--- config.mk ---
export PLATFORM = asap7
export DESIGN_NAME = wb_led_pwm_flat
export DESIGN_NICKNAME = d
export VERILOG_FILES = /design/src/rtl/wb_led_pwm_if.sv /design/src/rtl/wb_led_pwm.sv /design/src/flat_wrapper.sv
export SDC_FILE = /design/constraint.sdc
export NUM_CORES = 1
export LEC_CHECK = 0
export BUFFER_PORTS_ARGS = -buffer_cell BUFx2_ASAP7_75t_R
export CORE_ASPECT_RATIO = 0.8
export CORE_MARGIN = 2
export CORE_UTILIZATION = 62
export CORNER = TC
export CTS_CLUSTER_DIAMETER = 8
export DETAILED_ROUTE_END_ITERATION = 12
export PLACE_DENSITY = 0.82
export SYNTH_ARGS = -nofsm -noshare
export SYNTH_HDL_FRONTEND = slang
export SYNTH_SLANG_ARGS = --single-unit
--- constraint.sdc ---
# times in ps, capacitances in fF
create_clock -name clk -period 379 [get_ports clk]
set_input_delay 75.8 -clock clk [delete_from_list [all_inputs] [get_ports clk]]
set_output_delay 75.8 -clock clk [all_outputs]
set_load 0.5 [all_outputs]
--- src/rtl/wb_led_pwm_if.sv ---
// Wishbone-style register bus between a controller and the LED PWM peripheral.
// Handshake: every cycle with wb_stb=1 is one request; the responder pulses wb_ack
// exactly one cycle later with no wait states, and wb_dat_p is valid only with wb_ack.
interface wb_led_pwm_if;
    logic       wb_stb;
    logic       wb_we;
    logic [3:0] wb_adr;
    logic [7:0] wb_dat_c;
    logic       wb_ack;
    logic [7:0] wb_dat_p;

    modport master (
        output wb_stb,
        output wb_we,
        output wb_adr,
        output wb_dat_c,
        input  wb_ack,
        input  wb_dat_p
    );

    modport slave (
        input  wb_stb,
        input  wb_we,
        input  wb_adr,
        input  wb_dat_c,
        output wb_ack,
        output wb_dat_p
    );
endinterface

--- src/rtl/wb_led_pwm.sv ---
// Bus-programmed LED driver: per-LED 8-bit PWM duty with glitch-free period reloads,
// a shared step prescaler and an optional blink gate.
module wb_led_pwm #(
    parameter int pLeds     = 8,
    parameter int pBlinkDiv = 16
) (
    input  logic             clk,
    input  logic             rst,
    wb_led_pwm_if.slave      bus,
    output logic [pLeds-1:0] leds
);
    localparam int BlinkW = (pBlinkDiv > 1) ? $clog2(pBlinkDiv) : 1;
    localparam logic [BlinkW-1:0] BlinkLast = BlinkW'(pBlinkDiv - 1);

    logic [1:0]        ctrl;
    logic [7:0]        prescale;
    logic [7:0]        duty_shadow [pLeds];
    logic [7:0]        duty_active [pLeds];
    logic [7:0]        pre_cnt;
    logic [7:0]        pwm_cnt;
    logic [BlinkW-1:0] blink_cnt;
    logic              blink_ph;

    logic       en;
    logic       wr;
    logic       en_rise;
    logic       tick;
    logic       period_start;
    logic       wrap;
    logic [7:0] rd_data;

    assign en           = ctrl[0];
    assign wr           = bus.wb_stb && bus.wb_we;
    assign en_rise      = wr && (bus.wb_adr == 4'h0) && bus.wb_dat_c[0] && !en;
    assign tick         = en && (pre_cnt >= prescale);
    assign period_start = tick && (pwm_cnt == 8'h00);
    assign wrap         = tick && (pwm_cnt == 8'hFF);

    always_comb begin
        rd_data = 8'h00;
        if (bus.wb_adr == 4'h0) begin
            rd_data = {6'b0, ctrl};
        end else if (bus.wb_adr == 4'h1) begin
            rd_data = prescale;
        end
        for (int i = 0; i < pLeds; i++) begin
            if (bus.wb_adr == 4'(i + 2)) begin
                rd_data = duty_shadow[i];
            end
        end
    end

    // Reads return the register contents seen in the strobe cycle, so a read right
    // after a write already observes the written value.
    always_ff @(posedge clk) begin
        if (rst) begin
            bus.wb_ack   <= 1'b0;
            bus.wb_dat_p <= 8'h00;
        end else begin
            bus.wb_ack   <= bus.wb_stb;
            bus.wb_dat_p <= (bus.wb_stb && !bus.wb_we) ? rd_data : 8'h00;
        end
    end

    always_ff @(posedge clk) begin
        if (rst) begin
            ctrl     <= 2'b00;
            prescale <= 8'h00;
            for (int i = 0; i < pLeds; i++) begin
                duty_shadow[i] <= 8'h00;
            end
        end else if (wr) begin
            if (bus.wb_adr == 4'h0) begin
                ctrl <= bus.wb_dat_c[1:0];
            end
            if (bus.wb_adr == 4'h1) begin
                prescale <= bus.wb_dat_c;
            end
            for (int i = 0; i < pLeds; i++) begin
                if (bus.wb_adr == 4'(i + 2)) begin
                    duty_shadow[i] <= bus.wb_dat_c;
                end
            end
        end
    end

    // Active duties change only at a period boundary or at enable; a shadow write in
    // the same cycle is picked up at the following boundary.
    always_ff @(posedge clk) begin
        if (rst) begin
            for (int i = 0; i < pLeds; i++) begin
                duty_active[i] <= 8'h00;
            end
        end else if (en_rise || period_start) begin
            for (int i = 0; i < pLeds; i++) begin
                duty_active[i] <= duty_shadow[i];
            end
        end
    end

    always_ff @(posedge clk) begin
        if (rst || !en) begin
            pre_cnt   <= 8'h00;
            pwm_cnt   <= 8'h00;
            blink_cnt <= '0;
            blink_ph  <= 1'b0;
        end else begin
            pre_cnt <= tick ? 8'h00 : pre_cnt + 8'h01;
            if (tick) begin
                pwm_cnt <= pwm_cnt + 8'h01;
            end
            if (wrap) begin
                if (blink_cnt == BlinkLast) begin
                    blink_cnt <= '0;
                    blink_ph  <= !blink_ph;
                end else begin
                    blink_cnt <= blink_cnt + 1'b1;
                end
            end
        end
    end

    always_ff @(posedge clk) begin
        if (rst) begin
            leds <= '0;
        end else begin
            for (int i = 0; i < pLeds; i++) begin
                leds[i] <= en && (pwm_cnt < duty_active[i]) && (!ctrl[1] || blink_ph);
            end
        end
    end
endmodule

--- src/flat_wrapper.sv ---
// flat-port wrapper written by rule: the top's interface ports become plain ports
module wb_led_pwm_flat 
#(
    parameter int pLeds     = 8,
    parameter int pBlinkDiv = 16
)
  (clk, rst, leds, bus_wb_stb, bus_wb_we, bus_wb_adr, bus_wb_dat_c, bus_wb_ack, bus_wb_dat_p);
  wb_led_pwm_if bus_i ();
  input  logic clk;
  input  logic rst;
  output logic [pLeds-1:0] leds;
  input wire logic [$bits(bus_i.wb_stb)-1:0] bus_wb_stb;
  input wire logic [$bits(bus_i.wb_we)-1:0] bus_wb_we;
  input wire logic [$bits(bus_i.wb_adr)-1:0] bus_wb_adr;
  input wire logic [$bits(bus_i.wb_dat_c)-1:0] bus_wb_dat_c;
  output wire logic [$bits(bus_i.wb_ack)-1:0] bus_wb_ack;
  output wire logic [$bits(bus_i.wb_dat_p)-1:0] bus_wb_dat_p;
  assign bus_i.wb_stb = bus_wb_stb;
  assign bus_i.wb_we = bus_wb_we;
  assign bus_i.wb_adr = bus_wb_adr;
  assign bus_i.wb_dat_c = bus_wb_dat_c;
  assign bus_wb_ack = bus_i.wb_ack;
  assign bus_wb_dat_p = bus_i.wb_dat_p;
  wb_led_pwm #(.pLeds(pLeds), .pBlinkDiv(pBlinkDiv)) u_core (.clk(clk), .rst(rst), .bus(bus_i), .leds(leds));
endmodule
--- asap7_excerpts/config.mk ---
# Some lines of asap7/config.mk
# A value set with ?= is a default, which the design's own settings replace.
export DONT_USE_CELLS          = *x1p*_ASAP7* *xp*_ASAP7*
export DONT_USE_CELLS          += SDF* ICG*
export IO_PLACER_H             ?= M4
export IO_PLACER_V             ?= M5
export MIN_ROUTING_LAYER       ?= M2
export MIN_CLK_ROUTING_LAYER   ?= M4
export MAX_ROUTING_LAYER       ?= M7
--- asap7_excerpts/tech.lef ---
# Some lines of asap7/lef/asap7_tech_1x_201209.lef
LAYER M2
  TYPE ROUTING ;
  DIRECTION HORIZONTAL ;
  WIDTH 0.018 ;
  PITCH 0.045 0.036 ;
END M2
LAYER M3
  TYPE ROUTING ;
  DIRECTION VERTICAL ;
  PITCH 0.036 ;
  WIDTH 0.018 ;
END M3
LAYER M4
  TYPE ROUTING ;
  DIRECTION HORIZONTAL ;
  PITCH 0.048 ;
  WIDTH 0.024 ;
END M4
LAYER M5
  TYPE ROUTING ;
  DIRECTION VERTICAL ;
  PITCH 0.048 ;
  WIDTH 0.024 ;
END M5
LAYER M6
  TYPE ROUTING ;
  DIRECTION HORIZONTAL ;
  PITCH 0.064 ;
  WIDTH 0.032 ;
END M6
LAYER M7
  TYPE ROUTING ;
  DIRECTION VERTICAL ;
  PITCH 0.064 ;
  WIDTH 0.032 ;
  TYPE ROUTING ;
  DIRECTION VERTICAL ;
END M7
# Some lines of asap7/lef/asap7sc7p5t_28_R_1x_220121a.lef
SITE asap7sc7p5t
  CLASS CORE ;
  SIZE 0.054 BY 0.270 ;
END asap7sc7p5t
--- asap7_excerpts/setRC.tcl ---
# Some lines of asap7/setRC.tcl
# kohm/um and fF/um, for estimates until the routed wires are extracted.
set_layer_rc -layer M2 -resistance 4.62311E-02 -capacitance 1.84542E-01
set_layer_rc -layer M3 -resistance 3.63251E-02 -capacitance 1.53955E-01
set_layer_rc -layer M4 -resistance 2.03083E-02 -capacitance 1.89434E-01
set_layer_rc -layer M5 -resistance 1.93005E-02 -capacitance 1.71593E-01
set_layer_rc -layer M6 -resistance 1.18619E-02 -capacitance 1.76146E-01
set_layer_rc -layer M7 -resistance 1.25311E-02 -capacitance 1.47030E-01
set_wire_rc -signal -resistance 3.23151E-02 -capacitance 1.73323E-01
set_wire_rc -clock -resistance 5.13971E-02 -capacitance 1.44549E-01
--- asap7_excerpts/cells.lib ---
/* An excerpt, not the whole library; the values are those that the flow read. It holds, for a
   selection of cell families, the type with the most total area after synthesis of run 1. It also
   covers part of the worst setup path after layout of run 1. Delay tables are given for some arcs
   of that path, cut to the rows and columns near its slews and loads. Of an arc's conditions, only
   those that set its delay on the path are kept. All files have the units and conditions of the
   first. Other cells, attributes and tables are omitted. */
/* asap7/lib/NLDM/asap7sc7p5t_AO_RVT_TT_nldm_211120.lib.gz */
library (asap7sc7p5t_AO_RVT_TT_nldm_211120) {
  delay_model : table_lookup;
  capacitive_load_unit (1,ff);
  leakage_power_unit : "1pW";
  time_unit : "1ps";
  voltage_unit : "1V";
  input_threshold_pct_fall : 50;
  input_threshold_pct_rise : 50;
  nom_temperature : 25;
  nom_voltage : 0.7;
  output_threshold_pct_fall : 50;
  output_threshold_pct_rise : 50;
  slew_lower_threshold_pct_fall : 10;
  slew_lower_threshold_pct_rise : 10;
  slew_upper_threshold_pct_fall : 90;
  slew_upper_threshold_pct_rise : 90;
  operating_conditions (PVT_0P7V_25C) {
    process : 1;
    temperature : 25;
    voltage : 0.7;
  }
  lu_table_template (delay_template_7x7_x1) {
    variable_1 : input_net_transition;
    variable_2 : total_output_net_capacitance;
  }
  cell (AO32x1_ASAP7_75t_R) {
    area : 0.11664;
    leakage_power () {
      value : 118.948;
    }
    pin (Y) {
      direction : output;
      function : "(A1 * A2 * A3) + (B1 * B2)";
      max_capacitance : 46.08;
    }
    pin (A1) {
      direction : input;
      capacitance : 0.502399;
      rise_capacitance : 0.498511;
      fall_capacitance : 0.502399;
    }
    pin (A2) {
      direction : input;
      capacitance : 0.416872;
      rise_capacitance : 0.416872;
      fall_capacitance : 0.413182;
    }
    pin (A3) {
      direction : input;
      capacitance : 0.465327;
      rise_capacitance : 0.465327;
      fall_capacitance : 0.461051;
    }
    pin (B1) {
      direction : input;
      capacitance : 0.443051;
      rise_capacitance : 0.443051;
      fall_capacitance : 0.443037;
    }
    pin (B2) {
      direction : input;
      capacitance : 0.401133;
      rise_capacitance : 0.401133;
      fall_capacitance : 0.395474;
    }
  }
  cell (AOI21x1_ASAP7_75t_R) {
    area : 0.11664;
    pin (Y) {
      direction : output;
      function : "(!A1 * !B) + (!A2 * !B)";
      max_capacitance : 23.04;
      timing () {
        related_pin : "A2";
        timing_sense : negative_unate;
        timing_type : combinational;
        cell_rise (delay_template_7x7_x1) {
          index_1 ("10, 20, 40");
          index_2 ("1.44, 2.88, 5.76");
          values ( \
            "14.4887, 20.0967, 31.2791", \
            "17.1697, 22.8172, 33.9947", \
            "21.3561, 27.8388, 39.3208" \
          );
        }
      }
    }
    pin (A1) {
      direction : input;
      capacitance : 1.11252;
      rise_capacitance : 1.09883;
      fall_capacitance : 1.11252;
    }
    pin (A2) {
      direction : input;
      capacitance : 0.963289;
      rise_capacitance : 0.963289;
      fall_capacitance : 0.962465;
    }
    pin (B) {
      direction : input;
      capacitance : 1.13437;
      rise_capacitance : 1.13437;
      fall_capacitance : 1.1324;
    }
  }
}
/* asap7/lib/NLDM/asap7sc7p5t_INVBUF_RVT_TT_nldm_220122.lib.gz */
library (asap7sc7p5t_INVBUF_RVT_TT_nldm_211120) {
  lu_table_template (delay_template_7x7_x1) {
    variable_1 : input_net_transition;
    variable_2 : total_output_net_capacitance;
  }
  cell (BUFx10_ASAP7_75t_R) {
    area : 0.20412;
    pin (Y) {
      direction : output;
      function : "A";
      max_capacitance : 368.64;
      timing () {
        related_pin : "A";
        timing_sense : positive_unate;
        timing_type : combinational;
        cell_rise (delay_template_7x7_x1) {
          index_1 ("20, 40");
          index_2 ("46.08, 92.16, 184.32");
          values ( \
            "43.3769, 62.5371, 100.559", \
            "49.6565, 68.8049, 106.845" \
          );
        }
      }
    }
    pin (A) {
      direction : input;
      capacitance : 1.20694;
      rise_capacitance : 1.20694;
      fall_capacitance : 1.20673;
    }
  }
  cell (INVx1_ASAP7_75t_R) {
    area : 0.04374;
    leakage_power () {
      value : 51.1588;
    }
    pin (Y) {
      direction : output;
      function : "!A";
      max_capacitance : 46.08;
    }
    pin (A) {
      direction : input;
      capacitance : 0.619928;
      rise_capacitance : 0.619928;
      fall_capacitance : 0.619647;
    }
  }
}
/* asap7/lib/NLDM/asap7sc7p5t_OA_RVT_TT_nldm_211120.lib.gz */
library (asap7sc7p5t_OA_RVT_TT_nldm_211120) {
  lu_table_template (delay_template_7x7_x1) {
    variable_1 : input_net_transition;
    variable_2 : total_output_net_capacitance;
  }
  cell (OA211x2_ASAP7_75t_R) {
    area : 0.11664;
    leakage_power () {
      value : 158.446;
    }
    pin (Y) {
      direction : output;
      function : "(A1 * B * C) + (A2 * B * C)";
      max_capacitance : 92.16;
      timing () {
        related_pin : "C";
        timing_sense : positive_unate;
        timing_type : combinational;
        when : "(A1 * A2 * B)";
        cell_fall (delay_template_7x7_x1) {
          index_1 ("5, 10, 20, 40");
          index_2 ("1.44, 2.88, 5.76");
          values ( \
            "37.0058, 41.0607, 47.5157", \
            "38.6479, 42.7264, 49.1665", \
            "42.104, 46.1781, 52.5883", \
            "49.774, 53.8421, 60.2916" \
          );
        }
      }
    }
    pin (A1) {
      direction : input;
      capacitance : 0.488092;
      rise_capacitance : 0.483123;
      fall_capacitance : 0.488092;
    }
    pin (A2) {
      direction : input;
      capacitance : 0.516908;
      rise_capacitance : 0.516651;
      fall_capacitance : 0.516908;
    }
    pin (B) {
      direction : input;
      capacitance : 0.393812;
      rise_capacitance : 0.393812;
      fall_capacitance : 0.387549;
    }
    pin (C) {
      direction : input;
      capacitance : 0.404454;
      rise_capacitance : 0.404454;
      fall_capacitance : 0.395856;
    }
  }
}
/* asap7/lib/NLDM/asap7sc7p5t_SEQ_RVT_TT_nldm_220123.lib */
library (asap7sc7p5t_SEQ_RVT_TT_nldm_220123) {
  lu_table_template (delay_template_7x7) {
    variable_1 : input_net_transition;
    variable_2 : total_output_net_capacitance;
  }
  cell (DFFHQNx1_ASAP7_75t_R) {
    area : 0.2916;
    leakage_power () {
      value : 229.737;
    }
    pin (QN) {
      direction : output;
      function : "IQN";
      max_capacitance : 46.08;
      timing () {
        related_pin : "CLK";
        timing_sense : non_unate;
        timing_type : rising_edge;
        cell_fall (delay_template_7x7) {
          index_1 ("5, 10, 20, 40");
          index_2 ("2.88, 5.76");
          values ( \
            "58.9449, 71.3712", \
            "60.6831, 73.1098", \
            "63.9543, 76.3841", \
            "69.5821, 82.014" \
          );
        }
      }
    }
    pin (CLK) {
      direction : input;
      capacitance : 0.474736;
      rise_capacitance : 0.474467;
      fall_capacitance : 0.474736;
    }
    pin (D) {
      direction : input;
      capacitance : 0.558822;
      rise_capacitance : 0.558822;
      fall_capacitance : 0.555706;
    }
    ff (IQN,IQNN) {
      clocked_on : "CLK";
      next_state : "!D";
    }
  }
}
/* asap7/lib/NLDM/asap7sc7p5t_SIMPLE_RVT_TT_nldm_211120.lib.gz */
library (asap7sc7p5t_SIMPLE_RVT_TT_nldm_211120) {
  lu_table_template (delay_template_7x7_x1) {
    variable_1 : input_net_transition;
    variable_2 : total_output_net_capacitance;
  }
  cell (NAND2x1_ASAP7_75t_R) {
    area : 0.08748;
    leakage_power () {
      value : 91.2355;
    }
    pin (Y) {
      direction : output;
      function : "(!A) + (!B)";
      max_capacitance : 46.08;
      timing () {
        related_pin : "B";
        timing_sense : negative_unate;
        timing_type : combinational;
        cell_fall (delay_template_7x7_x1) {
          index_1 ("80, 160, 320");
          index_2 ("0.72, 1.44");
          values ( \
            "15.9811, 21.3879", \
            "19.2702, 26.6206", \
            "21.6028, 31.7518" \
          );
        }
      }
    }
    pin (A) {
      direction : input;
      capacitance : 0.990183;
      rise_capacitance : 0.990183;
      fall_capacitance : 0.953971;
    }
    pin (B) {
      direction : input;
      capacitance : 0.990331;
      rise_capacitance : 0.988843;
      fall_capacitance : 0.990331;
    }
  }
}
; Cells and area after synthesis of run 1, for the excerpt's cell types
[synth_cells_by_type]
columns = lib_cell, n, area_um2
row1 = DFFHQNx1, 176, 51.322
row2 = OA211x2, 105, 12.247
row3 = NAND2x1, 110, 9.623
row4 = INVx1, 124, 5.424
row5 = AO32x1, 40, 4.666
row6 = AOI21x1, 4, 0.467
row7 = types not in the excerpt (29), 345, 37.529
row8 = total, 904, 121.276

; Slew, load and delay along the final worst setup path of run 1
; With extracted wires. A load is pins plus wire; the timer also models wire resistance, so a delay can differ from the table's value at that load.
[layout_path_start]
path_type = register to register
launch_clock_arrival_ps = 86.2
[layout_path_arcs]
columns = lib_cell, arc, edge_in_out, wire_delay_in_ps, input_slew_ps, fanout, load_fF, arc_delay_ps, out_arrival_ps
row1 = DFFHQNx1, CLK to QN, rise to fall, 0.0, 18.9, 4, 4.13, 68.7, 154.9
row2 = XNOR2x1, B to Y, fall to fall, 0.6, 44.9, 1, 0.77, 29.6, 185.2
row3 = OA211x2, C to Y, fall to fall, 0.1, 16.1, 2, 1.21, 40.1, 225.3
row4 = OA211x2, B to Y, fall to fall, 0.1, 14.5, 1, 1.15, 37.5, 262.9
row5 = AOI21x1, A2 to Y, fall to rise, 0.1, 14.3, 2, 2.57, 19.8, 282.9
row6 = OA31x2, A2 to Y, rise to rise, 0.6, 30.1, 5, 4.07, 40.2, 323.6
row7 = BUFx10, A to Y, rise to rise, 0.3, 25.3, 59, 51.08, 38.4, 362.2
row8 = NAND2x1, B to Y, rise to fall, 19.2, 82.0, 1, 1.03, 18.4, 399.8
row9 = OA211x2, B to Y, fall to fall, 0.2, 23.2, 1, 0.61, 39.0, 439.0
[layout_capture]
arrival_time_ps = 439.0
required_time_ps = 455.4
slack_ps = 16.4

==> flow_metrics.env, run 1 <==
export IMPL_ys_ff_latch=176
export IMPL_cap_violations=0
export IMPL_final_cell_mix="DFFHQNx1, INVx1, NAND2x1, OA211x2, OA21x2"
export IMPL_rows=45
export IMPL_place_congestion=0.603
export IMPL_layout_drive_gt1_share=0.361
export IMPL_path_class="flip-flop to flip-flop"
export IMPL_rsz0062_at_grt="no"
export IMPL_clkSinkCount=176
export IMPL_slew_viol_final=0
export IMPL_holdPathEnd="u_core.duty_shadow[0][42]"
export IMPL_cp_top_family="compound AO/OA/AOI/OAI gates"
export IMPL_syn_avg_cell_area_um2=0.134
export IMPL_boundaryPins=33
export IMPL_first_iter_violations=405
export IMPL_skew_ps=7.30
export IMPL_wl_per_cell_um=2.57
export IMPL_outcome="finished, final reports clean"
export IMPL_path_cells="XNOR2x1, OA211x2, OA211x2, AOI21x1, OA31x2, BUFx10, NAND2x1, OA211x2"
export IMPL_ff2ff_setup_slack_ps=16
export IMPL_cts_path_max_buffers=2
export IMPL_die_y_um=16.5
export IMPL_setup_violations=0
export IMPL_maxSlewHeadroom=0.433
export IMPL_vdd_ir_drop_max_mv=5.72
export IMPL_hp_class="input port to flip-flop"
export IMPL_areaGrowthSynthToFinish_pct=6.62
export IMPL_cts_max_level=4
export IMPL_synth_cells=904
export IMPL_finalCritPeriodShare=0.957
export IMPL_fmax_ghz=2.76
export IMPL_nets=927
export IMPL_p_per_area_nw_per_um2=9550
export IMPL_fin_ws_ps=16.4
export IMPL_drc=0
export IMPL_cp_arrival_ps=439
export IMPL_min_delay_start="bus_wb_dat_c[2]"
export IMPL_synth_comb_area_leader="compound AO/OA/AOI/OAI gates"
export IMPL_design_die_area_um2=324
export IMPL_cp_max_fo=59
export IMPL_fillerInstances=871
export IMPL_grt_pass1_vias=7482
export IMPL_overflow=0
export IMPL_cts_setup_buffers=0
export IMPL_yosys_warnings=1
export IMPL_clk_pin_slew_ps=21
export IMPL_rr_endpoint="u_core.duty_active[1][12]"
export IMPL_hold_viol_final=0
export IMPL_drt_total_wl_mm=2.61
export IMPL_crit_path_end_kind="flip-flop"
export IMPL_track_usage=0.0972
export IMPL_yosysUniqueCellTypes=35
export IMPL_crit_buf_inv=1
export IMPL_vias=8621
export IMPL_layout_commonest_cell="DFFHQNx1"
export IMPL_cts_tree="built"
export IMPL_cts_buffers=17
export IMPL_grt_max_degree=119
export IMPL_syn_nets=920
export IMPL_grt_pass1_wl_mm=4.02
export IMPL_coreArea_um2=189
export IMPL_fin_area_um2=129
export IMPL_clkLatencyLatePin_ps=88
export IMPL_crit_reg2reg_launch="u_core.pre_cnt[6]"
export IMPL_hold_buffers=0
export IMPL_r2r_cells=8
export IMPL_ant_nets=0
export IMPL_post_synth_and_or_nand_nor_area_fraction=0.169
export IMPL_synth_xor_area_share=0.00950
export IMPL_drtPass1Iterations=4
export IMPL_seq_area_frac_synth=0.423
export IMPL_die_x_um=19.6
export IMPL_dp_slack_ps=37.7
export IMPL_slowest_delay_ps=69
export IMPL_whs_ps=26.9
export IMPL_min_period_ps=363
export IMPL_synth_adder_area_share=0.0227
export IMPL_required_ps=455
export IMPL_cp_start_kind="flip-flop"
export IMPL_io_buffers=32
export IMPL_p_leak_nw=132
export IMPL_vias_per_cell=8.50
export IMPL_min_path_cells=2
export IMPL_cts_root_buffer="BUFx4"
export IMPL_placed_area_um2=122
export IMPL_cts_resized=0
export IMPL_worst_pin_slew_ps=182
export IMPL_start_util=0.642
export IMPL_syn_area_um2=121
export IMPL_n_antenna_cell=0
export IMPL_power_mw=1.24
export IMPL_crit_slowest_cell="DFFHQNx1"
export IMPL_critPathMostFrequentCell="OA211x2"
export IMPL_synth_compound_area_frac=0.282
export IMPL_tns_ps=0
export IMPL_hpwl_mm=1.87
## power by group
part	switching [mW]	total, mW	internal, mW
Clock	0.216	0.612	0.397
Combinational	0.0344	0.0573	0.0228
Sequential	0.00558	0.565	0.560
## area by class of cell
| type | instances | area (um^2) | share of cell area |
|---|---|---|---|
| multi-input combinational | 543 | 58.6 | 0.453 |
| inverter | 124 | 5.44 | 0.0421 |
| sequential | 176 | 51.3 | 0.397 |
| tap | 90 | 2.62 | 0.0203 |
| clock buffer | 28 | 6.94 | 0.0537 |
| timing repair buffer | 49 | 3.99 | 0.0309 |
| clock inverter | 4 | 0.365 | 0.00282 |
## worst max-delay path by stage
| stage | startpoint | to | slack (ps) | cells after the start |
|---|---|---|---|---|
| 2_1_floorplan | u_core.prescale[7] | u_core.duty_active[0][0] | 36 | 8 |
| 5_1_grt | u_core.pre_cnt[6] | u_core.duty_active[0][24] | 16 | 8 |
| 3_5_place_dp | bus_wb_adr[1] | u_core.bus.wb_dat_p[0] | 38 | 8 |
| 6_report | u_core.pre_cnt[6] | u_core.duty_active[1][12] | 16 | 8 |
| 3_3_place_gp | bus_wb_adr[1] | u_core.bus.wb_dat_p[0] | 40 | 8 |
| 4_1_cts | u_core.pre_cnt[6] | u_core.duty_active[1][16] | 30 | 8 |
## worst register-to-register path: stages (launching register included)
cell and delay (ps):
DFFHQNx1 69, XNOR2x1 30, OA211x2 40, OA211x2 38
AOI21x1 20, OA31x2 41, BUFx10 39, NAND2x1 38
OA211x2 39
## kinds of logic after synthesis
| logic type | count (synthesis) |
|---|---|
| flip-flops | 176 |
| AO/OA/AOI/OAI | 285 |
| buffers and inverters | 185 |
| AND/OR/NAND/NOR | 230 |
| adder cells (fa/ha/maj) | 21 |
| XOR/XNOR | 7 |
## state kept, by name, summed over array words and instances, names as in the netlist
register	flops
u_core.leds	8
u_core.pre_cnt	8
u_core.bus.wb_dat_p	8
u_core.blink_ph	1
u_core.pwm_cnt	8
u_core.bus.wb_ack	1
u_core.blink_cnt	4
u_core.duty_active	64
u_core.ctrl	2
u_core.duty_shadow	64
u_core.prescale	8
## per-stage QoR
step	std cells	utilization
4_1_cts	1014	0.684
3_5_place_dp	982	0.646
3_3_place_gp	982	0.646
6_report	1014	0.684
2_1_floorplan	904	-
5_1_grt	1014	0.684
## per-layer routing
layer  wire length (um)  vias to the layer above  global-route usage
M4                  400                       39              0.0444
M2                  952                     4635               0.230
M6                    2                        0                   0
M3                 1220                      703               0.182
M5                   31                        4              0.0169
M7                    0                        -                   0
M1                    -                     3240                   -
## Yosys cell counts
cell type / number / area [um^2]
OAI22x1: 3 / 0.437
AO32x1: 40 / 4.67
AOI21x1: 4 / 0.467
AND3x1: 23 / 2.01
AO222x2: 2 / 0.350
MAJx2: 21 / 2.76
NAND2x1: 110 / 9.62
XNOR2x1: 2 / 0.350
OA211x2: 105 / 12.2
OAI21x1: 15 / 1.75
OR3x1: 21 / 1.84
XOR2x2: 1 / 0.160
OR5x1: 3 / 0.350
NOR2x1: 9 / 0.787
OA22x2: 11 / 1.60
AND2x2: 16 / 1.40
BUFx12f: 7 / 1.84
OR2x2: 30 / 2.62
BUFx3: 6 / 0.525
AO221x1: 14 / 2.04
AO21x1: 25 / 2.19
NAND3x1: 1 / 0.160
OA31x2: 1 / 0.219
INVx1: 124 / 5.42
OR4x1: 10 / 1.02
DFFHQNx1: 176 / 51.3
AND4x1: 7 / 0.714
BUFx4f: 1 / 0.117
XNOR2x2: 4 / 0.642
AOI221x1: 1 / 0.204
AOI22x1: 1 / 0.146
AO22x1: 2 / 0.262
BUFx2: 47 / 3.43
OA21x2: 42 / 4.29
OA222x2: 19 / 3.32
Power figures use the tool's default switching activity.
==> run 2: changes to the inputs <==
--- a/config.mk
+++ b/config.mk
@@ -8,11 +8,10 @@
 export BUFFER_PORTS_ARGS = -buffer_cell BUFx2_ASAP7_75t_R
 export CORE_ASPECT_RATIO = 0.8
 export CORE_MARGIN = 2
-export CORE_UTILIZATION = 62
+export CORE_UTILIZATION = 46
 export CORNER = TC
 export CTS_CLUSTER_DIAMETER = 8
 export DETAILED_ROUTE_END_ITERATION = 12
-export PLACE_DENSITY = 0.82
 export SYNTH_ARGS = -nofsm -noshare
 export SYNTH_HDL_FRONTEND = slang
 export SYNTH_SLANG_ARGS = --single-unit
==> run 2 against run 1 <==
  * Setup slack gained 4.9 ps
  * Critical path type unchanged
  * Largest power group is now sequential cells
  * Maximum frequency grew 1.4%
  * Critical endpoint is now u_core.duty_active[1][7]
  * Final cell count grew 1.6%
  * Highest routed layer is now M5
  * Via count shrank 1.2%
==> flow_metrics.env, run 2 (synthesis gave the netlist of run 1 again) <==
export IMPL_min_path_cells=2
export IMPL_setup_violations=0
export IMPL_die_x_um=22.2
export IMPL_m2_length_mm=1.22
export IMPL_die_y_um=18.5
export IMPL_slowest_delay_ps=71
export IMPL_cap_violations=0
export IMPL_finalCritPeriodShare=0.944
export IMPL_maxSlewHeadroom=0.276
export IMPL_tns_ps=0
export IMPL_slew_viol_final=0
export IMPL_cts_resized=0
export IMPL_whs_ps=24.0
export IMPL_crit_slowest_cell="DFFHQNx1"
export IMPL_reg_top3="u_core.duty_active (64), u_core.duty_shadow (64)"
export IMPL_r2r_cells=8
export IMPL_cts_setup_buffers=0
export IMPL_power_mw=1.11
export IMPL_outcome="finished, final reports clean"
export IMPL_worst_pin_slew_ps=232
export IMPL_grt_pass1_wl_mm=4.24
export IMPL_layout_commonest_cell="DFFHQNx1"
export IMPL_cp_top_family="compound AO/OA/AOI/OAI gates"
export IMPL_overflow=0
export IMPL_clkLatencyLatePin_ps=91
export IMPL_grt_pass1_vias=7532
export IMPL_cts_tree="built"
export IMPL_first_iter_violations=333
export IMPL_place_congestion=0.575
export IMPL_cts_max_level=4
export IMPL_crit_buf_inv=1
export IMPL_n_antenna_cell=0
export IMPL_wl_per_cell_um=2.71
export IMPL_clk_pin_slew_ps=25
export IMPL_layout_drive_gt1_share=0.361
export IMPL_cp_arrival_ps=435
export IMPL_cts_root_buffer="BUFx4"
export IMPL_cts_buffers=17
export IMPL_wl_m4_um=292
export IMPL_grt_max_degree=119
export IMPL_cp_max_fo=62
export IMPL_drt_total_wl_mm=2.80
export IMPL_hpwl_mm=2.00
export IMPL_coreArea_um2=259
export IMPL_clkSinkCount=176
export IMPL_path_cells="XNOR2x1, OA211x2, OA211x2, AOI21x1, OA31x2, BUFx10, NAND2x1, OA211x2"
export IMPL_vdd_ir_drop_max_mv=3.69
export IMPL_final_cell_mix="DFFHQNx1, INVx1, NAND2x1, OA211x2, OA21x2"
export IMPL_vias=8519
export IMPL_io_buffers=32
export IMPL_drtPass1Iterations=4
export IMPL_required_ps=456
export IMPL_fmax_ghz=2.80
export IMPL_track_usage=0.0813
export IMPL_boundaryPins=33
export IMPL_fin_util=0.501
export IMPL_p_per_area_nw_per_um2=8550
export IMPL_fin_area_um2=130
export IMPL_rsz0062_at_grt="no"
export IMPL_min_period_ps=358
export IMPL_p_leak_nw=129
export IMPL_drc=0
export IMPL_path_class="flip-flop to flip-flop"
export IMPL_skew_ps=11.8
export IMPL_cp_start_kind="flip-flop"
export IMPL_hp_class="input port to flip-flop"
export IMPL_areaGrowthSynthToFinish_pct=6.94
export IMPL_crit_path_end_kind="flip-flop"
export IMPL_fillerInstances=1293
export IMPL_design_die_area_um2=410
export IMPL_dr_max_layer_used="M5"
export IMPL_vias_per_cell=8.27
export IMPL_ant_nets=0
export IMPL_rows=53
export IMPL_critPathMostFrequentCell="OA211x2"
export IMPL_dr_wl_m3_mm=1.26
export IMPL_hold_buffers=0
export IMPL_cts_path_max_buffers=2
export IMPL_hold_viol_final=0
export IMPL_nets=927
export IMPL_cp_depth=8
export IMPL_placed_area_um2=123
export IMPL_start_util=0.468
[run 2: report_power, final]
part	switching [mW]	internal [mW]
combinational	0.0348	0.0230
clock	0.266	0.221
sequential	0.00548	0.558
total	0.307	0.802
[run 2: final cells by class]
type	count	area, um^2	area share
Tap cell	106	3.09	0.0238
Timing Repair Buffer	49	4.05	0.0313
Clock inverter	15	3.79	0.0292
Clock buffer	17	3.37	0.0260
Multi-Input combinational cell	543	58.6	0.452
Inverter	124	5.44	0.0419
Sequential cell	176	51.3	0.396
[run 2: routing by layer]
metal  up-vias  track usage
M1        3240            -
M2        4787        0.208
M3         471        0.149
M4          21       0.0304
M5           0       0.0104
M6           0            0
M7           -            0
[run 2: final timing paths]
path / start / end / slack (ps)
setup / recovery: u_core.prescale[6] / u_core.duty_active[1][7] / 21
hold / removal: bus_wb_dat_c[6] / u_core.duty_shadow[0][22] / 24
setup reg to reg: u_core.prescale[6] / u_core.duty_active[1][7] / 21
hold reg to reg: u_core.blink_cnt[3] / u_core.blink_cnt[3] / 67
[run 2: worst reg2reg max path, stage by stage, from the launching register on]
cell      delay [ps]
DFFHQNx1          71
XNOR2x1           29
OA211x2           39
OA211x2           37
AOI21x1           17
OA31x2            37
BUFx10            37
NAND2x1           38
OA211x2           39
[run 2: stage by stage]
step | setup slack, ps | instances
global placement | 47.1 | 998
floorplan | 35.5 | 904
finish | 21.3 | 1030
detailed placement | 43.7 | 998
CTS | 35.4 | 1030
global route | 13.3 | 1030
==> run 3: changes to the inputs <==
--- a/config.mk
+++ b/config.mk
@@ -5,7 +5,7 @@
 export SDC_FILE = /design/constraint.sdc
 export NUM_CORES = 1
 export LEC_CHECK = 0
-export BUFFER_PORTS_ARGS = -buffer_cell BUFx2_ASAP7_75t_R
+export BUFFER_PORTS_ARGS = -buffer_cell BUFx4_ASAP7_75t_R
 export CORE_ASPECT_RATIO = 0.8
 export CORE_MARGIN = 2
 export CORE_UTILIZATION = 46
==> run 3 against run 2 <==
  * Setup slack is essentially flat
  * Largest cell class unchanged
  * Global-route usage is essentially flat
  * Count of clock-buffer cells in the layout grew 1
==> flow_metrics.env, run 3 (synthesis gave the netlist of run 1 again) <==
export IMPL_outcome="finished, final reports clean"
export IMPL_track_usage=0.0814
export IMPL_rows=53
export IMPL_nets=931
export IMPL_grt_util_m2=0.203
export IMPL_grt_use_m4=0.0300
export IMPL_seq_power_share=0.508
export IMPL_fmax_ghz=2.80
export IMPL_rsz0062_at_grt="no"
export IMPL_fin_util=0.505
export IMPL_cts_path_max_buffers=2
export IMPL_crit_slowest_cell="DFFHQNx1"
export IMPL_cp_top_family="compound AO/OA/AOI/OAI gates"
export IMPL_cts_max_level=4
export IMPL_critPathMostFrequentCell="OA211x2"
export IMPL_drtPass1Iterations=4
export IMPL_whs_ps=25.1
export IMPL_clkLatencyLatePin_ps=89
export IMPL_cp_max_fo=50
export IMPL_switching_share=0.260
export IMPL_overflow=0
export IMPL_min_period_ps=358
export IMPL_grt_pass1_vias=7414
export IMPL_io_buffers=32
export IMPL_hp_class="input port to flip-flop"
export IMPL_ant_nets=0
export IMPL_m3_usage=0.150
export IMPL_setup_violations=0
export IMPL_crit_path_end_kind="flip-flop"
export IMPL_hold_buffers=0
export IMPL_cts_setup_buffers=0
export IMPL_place_congestion=0.579
export IMPL_vias=8565
export IMPL_grt_busiest_layer="M2"
export IMPL_die_y_um=18.5
export IMPL_clk_pin_slew_ps=22
export IMPL_placed_area_um2=124
export IMPL_p_leak_nw=131
export IMPL_areaGrowthSynthToFinish_pct=7.87
export IMPL_n_antenna_cell=0
export IMPL_fin_ws_ps=21.2
export IMPL_cts_root_buffer="BUFx4"
export IMPL_dp_slack_ps=38.3
export IMPL_cts_buffers=17
export IMPL_skew_ps=8.47
export IMPL_grt_pass1_wl_mm=4.20
export IMPL_coreArea_um2=259
export IMPL_finalCritPeriodShare=0.944
export IMPL_design_die_area_um2=410
export IMPL_vias_per_cell=8.28
export IMPL_cts_tree="built"
export IMPL_layout_drive_gt1_share=0.364
export IMPL_clkSinkCount=176
export IMPL_crit_buf_inv=1
export IMPL_clock_power_share=0.438
export IMPL_path_class="flip-flop to flip-flop"
export IMPL_slew_viol_final=0
export IMPL_final_cell_mix="DFFHQNx1, INVx1, NAND2x1, OA211x2, OA21x2"
export IMPL_cp_arrival_ps=436
export IMPL_maxSlewHeadroom=0.499
export IMPL_wl_per_cell_um=2.70
export IMPL_fin_area_um2=131
export IMPL_layout_commonest_cell="DFFHQNx1"
export IMPL_slowest_delay_ps=69
export IMPL_path_cells="XNOR2x1, OA211x2, OA211x2, AOI21x1, OA31x2, BUFx6f, NAND2x1, OA211x2"
export IMPL_boundaryPins=33
export IMPL_switchingPower_mw=0.289
export IMPL_p_int_mw=0.821
export IMPL_drt_total_wl_mm=2.79
export IMPL_hpwl_mm=1.99
export IMPL_worst_pin_slew_ps=160
export IMPL_cp_start_kind="flip-flop"
export IMPL_first_iter_violations=380
export IMPL_die_x_um=22.2
export IMPL_hold_viol_final=0
export IMPL_combPwrFrac=0.054
export IMPL_reg_top3="u_core.duty_active (64), u_core.duty_shadow (64)"
export IMPL_tns_ps=0
export IMPL_required_ps=458
export IMPL_vdd_ir_drop_max_mv=3.18
export IMPL_cts_resized=0
export IMPL_cap_violations=0
export IMPL_p_per_area_nw_per_um2=8490
export IMPL_grt_max_degree=106
export IMPL_start_util=0.468
export IMPL_drc=0
## run 3: stage by stage
step / total power, mW / instances
3_5_place_dp: 0.645 / 1002
3_3_place_gp: 0.644 / 1002
4_1_cts: 1.11 / 1034
6_report: 1.11 / 1034
2_1_floorplan: 0.631 / 904
5_1_grt: 1.13 / 1034
## run 3: path summary, 6_finish.rpt
check                       from                         to  slack [ps]  cells past startpoint
min reg2reg  u_core.blink_cnt[3]        u_core.blink_cnt[3]          68                      2
min              bus_wb_dat_c[4]  u_core.duty_shadow[0][44]          25                      2
max reg2reg    u_core.pre_cnt[6]   u_core.duty_active[1][7]          21                      8
max            u_core.pre_cnt[6]   u_core.duty_active[1][7]          21                      8
## run 3: area by class of cell
type	instances	area, um^2
Fill cell	1283	128
Multi-Input combinational cell	543	58.6
Sequential cell	176	51.3
Inverter	124	5.44
Timing Repair Buffer	53	5.28
Clock buffer	18	3.81
Clock inverter	14	3.27
Tap cell	106	3.09
## run 3: routing by layer
metal | routed length, um | vias up
M7 | 0 | -
M1 | - | 3246
M2 | 1190 | 4743
M6 | 1 | 0
M3 | 1260 | 542
M4 | 301 | 32
M5 | 37 | 2
## run 3: power groups by stage
| stage | registers [mW] | logic (mW) | clock network, mW |
|---|---|---|---|
| global route | 0.563 | 0.0628 | 0.506 |
| finish | 0.564 | 0.0601 | 0.486 |
| detailed placement | 0.585 | 0.0597 | 0 |
| CTS | 0.565 | 0.0599 | 0.489 |
| global placement | 0.585 | 0.0591 | 0 |
| floorplan | 0.584 | 0.0469 | 0 |
